File: src/rtl/dac_scheduler.sv
// dac_scheduler: round-robin arbiter that shares one DacSPI transmitter
// between the four MAX5134 channels. Holds the latest sample per channel,
// issues one 24-bit write frame at a time and enforces a minimum spacing
// between frame starts. A DacSPI that never raises busy is flagged as a
// sticky fault and the frame is dropped.
module dac_scheduler #(
    parameter int          SEND_INTERVAL = 3624,
    parameter int          BUSY_TIMEOUT  = 15,
    parameter logic [3:0]  CMD_WRITE     = 4'b0011
) (
    input  logic        clock_in,
    input  logic        rstn,
    input  logic [3:0]  ch_req,
    input  logic [63:0] ch_data,
    output logic [3:0]  ch_ack,
    output logic [23:0] dac_data,
    output logic        dac_send,
    input  logic        dac_busy,
    output logic [1:0]  grant_ch,
    output logic        sched_busy,
    output logic        dac_fault
);

    localparam int CNT_W = $clog2(SEND_INTERVAL + 1);
    localparam int TMO_W = $clog2(BUSY_TIMEOUT + 1);
    localparam logic [CNT_W-1:0] INTERVAL_MAX = CNT_W'(SEND_INTERVAL);
    localparam logic [TMO_W-1:0] TMO_LAST     = TMO_W'(BUSY_TIMEOUT - 1);

    typedef enum logic [1:0] {
        IDLE      = 2'd0,
        WAIT_BUSY = 2'd1,
        WAIT_DONE = 2'd2
    } state_t;

    state_t             state;
    state_t             state_next;
    logic [15:0]        sample [4];
    logic [3:0]         pending;
    logic [CNT_W-1:0]   interval_cnt;
    logic [TMO_W-1:0]   tmo_cnt;
    logic               interval_ok;
    logic               grant_found;
    logic [1:0]         grant_idx;
    logic [1:0]         cand;
    logic               launch;
    logic               tmo_hit;

    assign interval_ok = (interval_cnt == INTERVAL_MAX);
    assign sched_busy  = (state != IDLE);

    // Round-robin pick: first pending channel after the last granted one
    always_comb begin
        grant_found = 1'b0;
        grant_idx   = grant_ch;
        cand        = grant_ch;
        for (int k = 1; k <= 4; k++) begin
            cand = grant_ch + k[1:0];
            if (!grant_found && pending[cand]) begin
                grant_found = 1'b1;
                grant_idx   = cand;
            end
        end
    end

    // Next-state logic; launch marks the cycle a frame is committed
    always_comb begin
        state_next = state;
        launch     = 1'b0;
        tmo_hit    = 1'b0;
        case (state)
            IDLE: begin
                if (grant_found && interval_ok) begin
                    launch     = 1'b1;
                    state_next = WAIT_BUSY;
                end
            end
            WAIT_BUSY: begin
                if (dac_busy) begin
                    state_next = WAIT_DONE;
                end else if (tmo_cnt == TMO_LAST) begin
                    tmo_hit    = 1'b1;
                    state_next = IDLE;
                end
            end
            WAIT_DONE: begin
                if (!dac_busy) begin
                    state_next = IDLE;
                end
            end
            default: state_next = IDLE;
        endcase
    end

    // State register
    always_ff @(posedge clock_in or negedge rstn) begin
        if (!rstn) begin
            state <= IDLE;
        end else begin
            state <= state_next;
        end
    end

    // Sample storage: latest request wins; no reset needed since pending gates use
    always_ff @(posedge clock_in) begin
        for (int i = 0; i < 4; i++) begin
            if (ch_req[i]) begin
                sample[i] <= ch_data[16*i +: 16];
            end
        end
    end

    // Pending flags and acks; a request on the granted channel keeps it pending
    always_ff @(posedge clock_in or negedge rstn) begin
        if (!rstn) begin
            pending <= 4'b0000;
            ch_ack  <= 4'b0000;
        end else begin
            ch_ack <= ch_req;
            for (int i = 0; i < 4; i++) begin
                if (ch_req[i]) begin
                    pending[i] <= 1'b1;
                end else if (launch && (grant_idx == 2'(i))) begin
                    pending[i] <= 1'b0;
                end
            end
        end
    end

    // Frame output register: data and channel hold between grants
    always_ff @(posedge clock_in or negedge rstn) begin
        if (!rstn) begin
            dac_send <= 1'b0;
            dac_data <= 24'h000000;
            grant_ch <= 2'd3;
        end else begin
            dac_send <= launch;
            if (launch) begin
                dac_data <= {CMD_WRITE, 4'b0001 << grant_idx, sample[grant_idx]};
                grant_ch <= grant_idx;
            end
        end
    end

    // Frame-start spacing counter, saturating so the first frame needs no wait
    always_ff @(posedge clock_in or negedge rstn) begin
        if (!rstn) begin
            interval_cnt <= INTERVAL_MAX;
        end else if (launch) begin
            interval_cnt <= '0;
        end else if (!interval_ok) begin
            interval_cnt <= interval_cnt + 1'b1;
        end
    end

    // Busy-rise watchdog and sticky fault flag
    always_ff @(posedge clock_in or negedge rstn) begin
        if (!rstn) begin
            tmo_cnt   <= '0;
            dac_fault <= 1'b0;
        end else begin
            if (launch) begin
                tmo_cnt <= '0;
            end else if (state == WAIT_BUSY) begin
                tmo_cnt <= tmo_cnt + 1'b1;
            end
            if (tmo_hit) begin
                dac_fault <= 1'b1;
            end
        end
    end

endmodule

File: config.mk
export PLATFORM = ihp-sg13g2
export DESIGN_NAME = dac_scheduler
export DESIGN_NICKNAME = d
export VERILOG_FILES = /design/src/rtl/dac_scheduler.sv
export SDC_FILE = /design/constraint.sdc
export NUM_CORES = 1
export LEC_CHECK = 0
export ABC_AREA = 0
export BUFFER_PORTS_ARGS = -buffer_cell sg13g2_buf_2
export CAP_MARGIN = 10
export CORE_AREA = 18 18 186 147
export DETAILED_ROUTE_END_ITERATION = 16
export DIE_AREA = 0 0 204 165
export PLACE_DENSITY = 0.75
export SLEW_MARGIN = 30
export SYNTH_ARGS = -nofsm -noshare
export SYNTH_HDL_FRONTEND = slang
export SYNTH_SLANG_ARGS = --single-unit
export TNS_END_PERCENT = 1
File: constraint.sdc
create_clock -name clock_in -period 1.31 [get_ports clock_in]
set_clock_uncertainty 0.05 [all_clocks]
set_input_delay 0.393 -clock clock_in [delete_from_list [all_inputs] [get_ports clock_in]]
set_output_delay 0.393 -clock clock_in [all_outputs]
set_load 0.005 [all_outputs]
==> metrics, run 1 <==
IO Port Bufs=101; Routed Antenna Nets=0; Data arrival, critical path=1.48 ns; HP Class=in -> reg; Metal3 wire length=9653 µm; setup TNS=0 ns; Pre-antenna DRT Iters=5; max-fanout violation count=1; Reg clk slew, reported paths=0.02 ns; synthesized area per cell=21.03 µm²; Final #Nets=794; TritonCTS Buffers=49; routed via count=4,301; setup ws final=0.02382 ns; Max clock buf depth=3; top cells by area, synth=dfrbpq_1 59%, mux2_1 12%, nand3_1 4.0%, o21ai_1 4.0%, a221oi_1 2.6%; Netlist cell types=32; Max stage delay cell, worst path=dfrbpq_2; Worst EP required=1.50 ns; max_slew headroom=between 90% and 100%; largest net degree at the start of global routing=17; vias in the first global route=around 4,600; crit path kind=reg -> reg; number of synthesized register bits=between 100 and 150; CP startpoint kind=flop; Tmin final=1.286 ns; routed wl Metal4=roughly 930 µm; synth warn=1; root buffer cell=buf_8; Worst Setup End Kind=flop; Area growth syn-to-layout=37.68%; Tap Cells=0; Starting Density=45.69%; fmax=777.5 MHz; leak pwr=0.5991 µW; leading area contributor after synthesis=dfrbpq_1; grt ovf=0; Metal2 wire length=10,600 µm; initial antenna violation count=0; Util after Layout=62.91%; Pwr Density=927.0 nW/µm²; total power=12,190 µW; Die Wd=204 µm; cell area after synthesis=9547 µm²; top cell type's share of synthesized area=59.01%; 1st-iter DRT viols=about 320; outcome=finished, violations left; Layout Cell Area excl Fill=between 10,000 and 15,000 µm²; failing checks=max-fanout violations; Worst Max-Slew Pin Slew=0.2468 ns; Setup-failing EPs final=0; crit-path cells=buf_2 > or3_1 > buf_8 > buf_1 > nand3_1 > a221oi_1 > or3_1; most used cell, CP=or3_1; CP Max Fanout=8; # hold bufs at CTS=0; Slew Viols, Final=0; sequential area share after synthesis=about three fifths; Via density=~5.9; Placement Cell Area=11,280 µm²; Mapped Cells=454; first-pass GRT wire length=~32,000 µm; drt total wl=21,210 µm; DR WL/cell=~29 µm; RSZ-0062 raised after global routing=yes; GPL Wtd Cong=0.5097; cell row count=33; Die Y=165 µm; H-tree Lvls=5; Clk Latency, worst-skew pair=between 0.3 and 0.4 ns; Tcrit/Tclk final=98.18%; clock sink count=115; IO Pins=~100; dpl hpwl=around 16,000 µm; diode count=0; worst stage delay on the critical path=roughly 0.22 ns; core box area=20,900 µm²; layout cell share with drive strength beyond 1=between 20% and 30%; overall routing resource usage=8.509%; DP Worst Slack=-0.04063 ns; DRC viols=0; worst vdd ir=20.89 mV; maxcap violations=0; final hold vios=0; CTS tree=built; die area=approximately 34,000 µm²
==> Yosys cell counts <==
library cell	instances
a21o_1	6
a21oi_1	18
a221oi_1	17
a22oi_1	1
and2_1	19
and3_1	2
and4_1	1
buf_1	19
buf_2	10
buf_4	10
buf_8	2
dfrbpq_1	115
inv_1	11
inv_4	1
mux2_1	65
nand2_1	13
nand2b_1	7
nand3_1	42
nand4_1	4
nor2_1	7
nor2b_1	2
nor3_1	3
nor4_1	4
nor4_2	1
o21ai_1	42
or2_1	2
or3_1	17
or3_2	1
tiehi	1
tielo	1
xnor2_1	4
xor2_1	6
==> registers in the layout, indices dropped and copies added (netlist names) <==
signal,cells
tmo_cnt,4
dac_send,1
dac_fault,1
pending,4
state,2
grant_ch,2
interval_cnt,12
sample,64
ch_ack,4
dac_data,21
==> cells in the final DEF, fill, tap and decap left out, types with 5 or more instances in the layout <==
cell / instances
a21o_1: 6
a21oi_1: 15
a221oi_1: 17
and2_1: 18
buf_1: 52
buf_16: 16
buf_2: 123
buf_4: 9
buf_8: 44
dfrbpq_1: 107
dfrbpq_2: 8
inv_1: 23
mux2_1: 65
nand2_1: 11
nand2b_1: 7
nand3_1: 42
nor2_1: 6
nor4_2: 5
o21ai_1: 42
or3_1: 17
tiehi: 64
xor2_1: 6
==> final timing paths <==
kind	cells past startpoint	slack [ns]	endpoint	startpoint
worst max-delay path	7	0.02	dac_data[0]$_DFFE_PN0P_	grant_ch[1]$_DFFE_PN1P_
worst min-delay path	3	0.13	state[1]$_DFFE_PN0P_	dac_busy
worst max register to register	7	0.02	dac_data[0]$_DFFE_PN0P_	grant_ch[1]$_DFFE_PN1P_
worst min register to register	1	0.24	dac_fault$_DFFE_PN0P_	dac_fault$_DFFE_PN0P_
max in group asynchronous	2	0.63	grant_ch[0]$_DFFE_PN1P_	rstn
min in group asynchronous	1	0.26	ch_ack[0]$_DFF_PN0_	rstn
==> worst max-delay path, delay by kind of cell, from the launching register on <==
kind | cells | cell delay, ns
AND/OR/NAND/NOR | 3 | 0.40
buffers and inverters | 3 | 0.30
flip-flops | 1 | 0.22
AO/OA/AOI/OAI | 1 | 0.21
==> per-stage QoR <==
step / cells / hold WS [ns]
after floorplan: 518 / 0.2186
after global placement: 657 / 0.2243
after detailed placement: 657 / 0.2329
after CTS: 724 / 0.1088
after global routing: 734 / 0.1113
final: 734 / 0.1309
==> repair_timing <==
action                     CTS  global route
setup buffers                5            10
resized for setup            9            32
setup endpoints to repair   23            28
pin swaps                    2            11
==> power breakdown <==
group          switching, µW  internal [µW]
combinational            720            785
sequential               270           5370
clock                   1400           3640
total                   2390           9790
==> area by class of cell <==
cell class,instances,area [µm²]
Tie cell,66,479.0
Multi-Input combinational cell,284,3487
Fill cell,1003,7751
Clock inverter,13,70.76
Sequential cell,115,5648
Clock buffer,49,1504
Timing Repair Buffer,195,1883
Inverter,12,72.58
==> cell families (layout without fill, tap and decap cells) <==
family                 count (synthesis)  count (layout)  share of synthesized area [%]
AND/OR/NAND/NOR                      125             125                          12.62
flip-flops                           115             115                          59.01
AO/OA/AOI/OAI                         84              84                          9.198
multiplexers                          65              65                          12.35
buffers and inverters                 53             269                          5.150
XOR/XNOR                              10              10                          1.520
other                                  2              66                         0.1520
==> layer usage <==
layer	GRT usage (%)	share of wire [%]	vias up
Metal4	0.2473	4.4	4
Metal3	14.03	46	144
Metal5	0	0.14	-
Metal2	20.63	50	1953
Metal1	-	-	2200
Note: power is estimated with default switching activity, not from simulation.
==> run 2: changes to the inputs <==
--- a/config.mk
+++ b/config.mk
@@ -11,7 +11,7 @@
 export CORE_AREA = 18 18 186 147
 export DETAILED_ROUTE_END_ITERATION = 16
 export DIE_AREA = 0 0 204 165
-export PLACE_DENSITY = 0.75
+export PLACE_DENSITY = 0.65
 export SLEW_MARGIN = 30
 export SYNTH_ARGS = -nofsm -noshare
 export SYNTH_HDL_FRONTEND = slang
==> run 2 against run 1 <==
  * The run still ends with max-fanout violations unresolved
  * Register-to-register slack is essentially flat
  * Global-route usage down 0.32 points
  * Die area did not move
  * Cell count is 1.1% higher
  * Via count fell by 2.4%
  * Worst setup slack worse by 0.0074 ns
  * Combinational power about the same
  * Fmax decreased by 0.57%
  * First-iteration DRC count decreased by 42%
  * Non-clock buffer count rose by 8
  * Sequential share of layout area is essentially flat
  * Largest cell class unchanged
==> metrics, run 2 (same netlist as run 1, synthesis figures left out) <==
outcome=finished, violations left (unchanged); failing checks=max-fanout violations (unchanged); DRC viols=0 (unchanged); Critical path buffers and inverters=3 (unchanged); total power=12,160 µW (was 12,190 µW); die area=33,660 µm² (unchanged); Metal3 wire length=9653 µm (unchanged); largest reg by FF count=sample (unchanged); hold path depth=3 (unchanged); placed cells=662 (was 657); max reg flops=64 (unchanged); diode count=0 (unchanged); Hold EP=state[1]$_DFFE_PN0P_ (unchanged); WHS=0.1358 ns (was 0.1309 ns); initial antenna violation count=0 (unchanged); Non-Filler Instances=742 (was 734); Tmin final=1.294 ns (was 1.286 ns); Tap Cells=0 (unchanged); FF-to-FF End=dac_data[14]$_DFFE_PN0P_ (was dac_data[0]$_DFFE_PN0P_); Pwr Density=926.2 nW/µm² (was 927.0 nW/µm²); CP Max Fanout=8 (unchanged); Final #Nets=802 (was 794); Crit path max-delay family=buffers and inverters (was simple AND/OR/NAND/NOR gates); drt total wl=20,400 µm (was 21,210 µm); GPL Wtd Cong=0.5088 (was 0.5097); Setup-failing EPs final=0 (unchanged); CTS tree=built (unchanged); TritonCTS Buffers=49 (unchanged); Area growth syn-to-layout=37.55% (was 37.68%); FF-to-FF Start=grant_ch[1]$_DFFE_PN1P_ (unchanged); Top Metal Used=Metal5 (unchanged); Layout Cell Area excl Fill=13,130 µm² (was 13,150 µm²); Data arrival, critical path=1.49 ns (was 1.48 ns); worst reg-to-reg path cell count=8 (was 7); Max stage delay cell, worst path=dfrbpq_2 (unchanged); routed via count=4,197 (was 4,301); Die Wd=204 µm (unchanged); most common cell after layout, fill and taps aside=buf_2 (unchanged); Die Y=165 µm (unchanged); Max clock buf depth=3 (unchanged); Pre-antenna DRT Iters=4 (was 5); crit-path cells=buf_1 > mux2_1 > a22oi_1 > nand4_1 > buf_4 > buf_2 > a21oi_1 > or3_1 (was buf_2 > or3_1 > buf_8 > buf_1 > nand3_1 > a221oi_1 > or3_1); Top Registers=sample (64), dac_data (21), interval_cnt (12) (unchanged); cell row count=33 (unchanged); Worst EP required=1.50 ns (about the same); fmax=773.0 MHz (was 777.5 MHz); Util after Layout=62.85% (was 62.91%); IO Pins=104 (unchanged); Clk Latency, worst-skew pair=0.36 ns (was 0.37 ns); final hold vios=0 (unchanged); IO Port Bufs=101 (unchanged); dpl hpwl=15,750 µm (about the same); vias in the first global route=4,293 (was 4,561); R2R Setup Slk=0.02 ns (about the same); H-tree Lvls=5 (unchanged); core box area=20,900 µm² (unchanged); maxcap violations=0 (unchanged); first-pass GRT wire length=30,510 µm (was 31,930 µm); most frequent cells in the layout=132 x buf_2, 109 x dfrbpq_1, 65 x mux2_1, 64 x tiehi, 57 x buf_1 (was 123 x buf_2, 107 x dfrbpq_1, 65 x mux2_1, 64 x tiehi, 52 x buf_1); largest net degree at the start of global routing=17 (unchanged); HP Class=in -> reg (unchanged); overall routing resource usage=8.192% (was 8.509%); grt ovf=0 (unchanged); DR WL/cell=27.49 µm (was 28.90 µm); clock sink count=115 (unchanged); RSZ-0062 raised after global routing=yes (unchanged); Placement Cell Area=11,270 µm² (was 11,280 µm²); max-fanout violation count=1 (unchanged); Via density=5.656 (was 5.860); Metal2 wire length=10,200 µm (was 10,600 µm); Tcrit/Tclk final=98.75% (was 98.18%); Worst Setup End Kind=flop (unchanged); root buffer cell=buf_8 (unchanged); Worst Max-Slew Pin Slew=0.2172 ns (was 0.2468 ns); worst vdd ir=8.110 mV (was 20.89 mV); crit path kind=reg -> reg (unchanged); Starting Density=45.69% (unchanged); Slew Viols, Final=0 (unchanged); CP startpoint kind=flop (unchanged); max_slew headroom=91.34% (was 90.16%); Hold Path Origin=dac_busy (unchanged); leak pwr=0.5884 µW (was 0.5991 µW); routed wl Metal4=523 µm (was 932 µm); Fillers=1,046 (was 1,003); layout cell share with drive strength beyond 1=28.98% (was 29.70%); Routed Antenna Nets=0 (unchanged); Reg clk slew, reported paths=0.02 ns (about the same); 1st-iter DRT viols=184 (was 315); worst stage delay on the critical path=0.21 ns (was 0.22 ns)
run 2: tightest hold or removal path, cell delays in order:
cell	delay, ns
buf_2	0.06
inv_1	0.03
a21oi_1	0.03
run 2: timing repair:
action / in CTS / in global routing
hold buffers: 0 / 0
endpoints found under the setup margin: 13 / 32
setup buffers: 3 / 15
cloned: 0 / 0
pin swaps: 5 / 19
hold endpoints to repair: 0 / 0
gates resized for setup: 6 / 32
run 2: metal layers:
layer | up-vias | track usage, %
Metal3 | 100 | 14.04
Metal4 | 2 | 0
Metal5 | - | 0
Metal1 | 2217 | -
Metal2 | 1878 | 19.38
run 2: power by group:
| part | internal, µW | switching [µW] |
|---|---|---|
| Combinational | 789 | 709 |
| Sequential | 5360 | 247 |
| Clock | 3640 | 1410 |
| Total | 9790 | 2370 |
run 2: final cells by class:
class	count	area, µm²	share of cell area [%]
clock buffer	49	1504	11.45
clock inverter	13	70.76	0.5388
inverter	12	78.02	0.5941
multi-input combinational	284	3460	26.35
sequential	115	5645	42.98
tie	66	479.0	3.647
timing repair buffer	203	1896	14.44
run 2: worst max path at each step:
stage,from,end,depth (start not counted)
CTS,interval_cnt[0]$_DFFE_PN0P_,interval_cnt[10]$_DFFE_PN1P_,6
global route,grant_ch[1]$_DFFE_PN1P_,dac_data[2]$_DFFE_PN0P_,7
floorplan,interval_cnt[6]$_DFFE_PN0P_,dac_data[7]$_DFFE_PN0P_,8
finish,grant_ch[1]$_DFFE_PN1P_,dac_data[14]$_DFFE_PN0P_,8
detailed placement,grant_ch[1]$_DFFE_PN1P_,dac_data[13]$_DFFE_PN0P_,6
global placement,interval_cnt[8]$_DFFE_PN0P_,dac_data[13]$_DFFE_PN0P_,7
run 2: metrics by stage:
stage               setup WS, ns   TNS [ns]
finish                   0.01639          0
global route            -0.06964    -0.6569
CTS                    -0.003240  -0.003240
detailed placement      -0.05577    -0.1882
global placement        -0.01093   -0.01749
floorplan                 0.1559          0
==> run 3: changes to the inputs <==
--- a/config.mk
+++ b/config.mk
@@ -8,10 +8,10 @@
 export ABC_AREA = 0
 export BUFFER_PORTS_ARGS = -buffer_cell sg13g2_buf_2
 export CAP_MARGIN = 10
-export CORE_AREA = 18 18 186 147
+export CORE_AREA = 22 22 190 151
 export DETAILED_ROUTE_END_ITERATION = 16
-export DIE_AREA = 0 0 204 165
-export PLACE_DENSITY = 0.65
+export DIE_AREA = 0 0 212 173
+export PLACE_DENSITY = 0.69
 export SLEW_MARGIN = 30
 export SYNTH_ARGS = -nofsm -noshare
 export SYNTH_HDL_FRONTEND = slang
==> run 3 against run 2 <==
  * The flow finishes with violations (max-fanout violations, negative setup slack)
  * Clock power about the same
  * Count of clock-buffer cells in the layout unchanged
  * Register-to-register slack got worse by 0.02 ns
  * Cell count decreased by 1.3%
  * Sequential share of layout area about the same
  * Largest cell class unchanged
  * Highest routed layer unchanged
==> metrics, run 3 (same netlist as run 1, synthesis figures left out) <==
failing checks=max-fanout violations, negative setup slack (was max-fanout violations); Fillers=1,011 (was 1,046); Routed Antenna Nets=0 (unchanged); IO Pins=104 (unchanged); Tmin final=1.311 ns (was 1.294 ns); Data arrival, critical path=1.50 ns (was 1.49 ns); Metal2 GRT Util=17.76% (was 19.38%); die area=36,680 µm² (was 33,660 µm²); Starting Density=45.69% (unchanged); fmax=762.5 MHz (was 773.0 MHz); leak pwr=0.5974 µW (was 0.5884 µW); Area growth syn-to-layout=37.51% (was 37.55%); Layout Cell Area excl Fill=13,130 µm² (about the same); grt ovf=0 (unchanged); H-tree Lvls=5 (unchanged); crit-path cells=buf_8 > mux2_1 > nand2_1 > and2_2 > buf_8 > a221oi_1 > or3_1 (was buf_1 > mux2_1 > a22oi_1 > nand4_1 > buf_4 > buf_2 > a21oi_1 > or3_1); IO Port Bufs=101 (unchanged); Multi-input gate area=3482 µm² (was 3460 µm²); root buffer cell=buf_8 (unchanged); max-fanout violation count=1 (unchanged); max_slew headroom=89.46% (was 91.34%); Die Y=173 µm (was 165 µm); CP startpoint kind=flop (unchanged); first-pass GRT wire length=31,690 µm (was 30,510 µm); register area=5648 µm² (was 5645 µm²); RSZ-0062 raised after global routing=yes (unchanged); Top Registers=sample (64), dac_data (21), interval_cnt (12) (unchanged); outcome=finished, violations left (unchanged); Critical path buffers and inverters=2 (was 3); Crit path max-delay family=simple AND/OR/NAND/NOR gates (was buffers and inverters); Pwr Density=924.2 nW/µm² (was 926.2 nW/µm²); TritonCTS Buffers=49 (unchanged); core box area=20,900 µm² (unchanged); cell row count=33 (unchanged); placed cells=658 (was 662); dpl hpwl=15,950 µm (was 15,750 µm); 1st-iter DRT viols=292 (was 184); Util after Layout=62.83% (was 62.85%); DR WL/cell=28.40 µm (was 27.49 µm); clock sink count=115 (unchanged); Worst Max-Slew Pin Slew=0.2643 ns (was 0.2172 ns); most frequent cells in the layout=121 x buf_2, 107 x dfrbpq_1, 65 x mux2_1, 64 x tiehi, 52 x buf_1 (was 132 x buf_2, 109 x dfrbpq_1, 65 x mux2_1, 64 x tiehi, 57 x buf_1); most common cell after layout, fill and taps aside=buf_2 (unchanged); Tcrit/Tclk final=100.1% (was 98.75%); Slew Viols, Final=0 (unchanged); overall routing resource usage=7.721% (was 8.192%); initial antenna violation count=0 (unchanged); layout cell share with drive strength beyond 1=29.37% (was 28.98%); Clk Latency, worst-skew pair=0.37 ns (was 0.36 ns); Non-Filler Instances=732 (was 742); grt Metal4 use=0.09564% (was 0%); diode count=0 (unchanged); CP Max Fanout=7 (was 8); most used cell, CP=buf_8; Via density=5.683 (was 5.656); Pre-antenna DRT Iters=5 (was 4); Worst EP required=1.50 ns (about the same); worst vdd ir=10.62 mV (was 8.110 mV); routed via count=4,160 (was 4,197); setup ws final=-0.001429 ns (was 0.01639 ns); Reg clk slew, reported paths=0.03 ns (was 0.02 ns); vias in the first global route=4,432 (was 4,293); final hold vios=0 (unchanged); Tap Cells=0 (unchanged); Setup-failing EPs final=1 (was 0); worst stage delay on the critical path=0.24 ns (was 0.21 ns); GR Metal3 Demand/Resource=13.42% (was 14.04%); Placement Cell Area=11,210 µm² (was 11,270 µm²); largest reg by FF count=sample (unchanged); DP Worst Slack=-0.07194 ns (was -0.05577 ns); Die Wd=212 µm (was 204 µm); crit path kind=reg -> reg (unchanged); CTS tree=built (unchanged); busiest grt layer=Metal2 (unchanged); drt total wl=20,790 µm (was 20,400 µm); largest net degree at the start of global routing=17 (unchanged); DRC viols=0 (unchanged); maxcap violations=0 (unchanged); HP Class=in -> reg (unchanged); Worst Setup End Kind=flop (unchanged); Max stage delay cell, worst path=a221oi_1 (was dfrbpq_2); max reg flops=64 (unchanged); Max clock buf depth=3 (unchanged); GPL Wtd Cong=0.5469 (was 0.5088); Final #Nets=792 (was 802)
[run 3: cell types whose count changed in the layout (fill, tap and decap cells not counted), moves of 2 or more]
cell | before | now
dfrbpq_2 | 6 | 8
a21oi_2 | 4 | 6
buf_8 | 42 | 45
buf_4 | 5 | 8
a21oi_1 | 14 | 12
buf_1 | 57 | 52
dfrbpq_1 | 109 | 107
buf_2 | 132 | 121
[run 3: timing repair]
| item | CTS | global route |
|---|---|---|
| setup buffers | 13 | 0 |
| hold buffers | 0 | 0 |
| pin swaps | 11 | 12 |
| resized for setup | 30 | 17 |
| setup endpoints to repair | 29 | 33 |
[run 3: layout make-up]
| type | instances | area share (%) |
|---|---|---|
| inverter | 12 | 0.5390 |
| timing repair buffer | 193 | 14.28 |
| clock inverter | 13 | 0.5390 |
| tie | 66 | 3.648 |
| multi-input combinational | 284 | 26.52 |
| sequential | 115 | 43.02 |
| clock buffer | 49 | 11.46 |
[run 3: metal layers]
metal	up-vias	wire (µm)	share of wire, %
Metal1	2195	-	-
Metal2	1863	10290	49
Metal3	100	9966	48
Metal4	2	518	2.5
Metal5	-	21	0.10
[run 3: power breakdown]
group / total (µW) / switching, µW / internal (µW)
clock: 5060 / 1420 / 3640
combinational: 1460 / 703 / 755
sequential: 5620 / 249 / 5370
total: 12100 / 2370 / 9760
[run 3: tightest hold or removal path, delay by kind of cell]
kind,cells,cell delay [ns]
buf+inv,2,0.09
compound gates,1,0.03
[run 3: final timing paths]
check | startpoint | to | slack, ns | depth (start not counted)
max | grant_ch[1]$_DFFE_PN1P_ | dac_data[0]$_DFFE_PN0P_ | -0.001 | 7
min reg2reg | dac_data[16]$_DFFE_PN0P_ | dac_data[16]$_DFFE_PN0P_ | 0.23 | 2
min in group asynchronous | rstn | interval_cnt[10]$_DFFE_PN1P_ | 0.23 | 1
max in group asynchronous | rstn | dac_data[20]$_DFFE_PN0P_ | 0.42 | 4
max reg2reg | grant_ch[1]$_DFFE_PN1P_ | dac_data[0]$_DFFE_PN0P_ | -0.001 | 7
min | dac_busy | state[1]$_DFFE_PN0P_ | 0.13 | 3
[run 3: through the flow]
step / hold slack, ns / TNS, ns / total power (µW)
5_1_grt: 0.1018 / -1.428 / 12570
4_1_cts: 0.1140 / -0.04168 / 12120
2_1_floorplan: 0.2186 / 0 / 6441
6_report: 0.1336 / -0.001429 / 12130
3_3_place_gp: 0.2217 / -0.1289 / 6930
3_5_place_dp: 0.2286 / -0.6261 / 6981
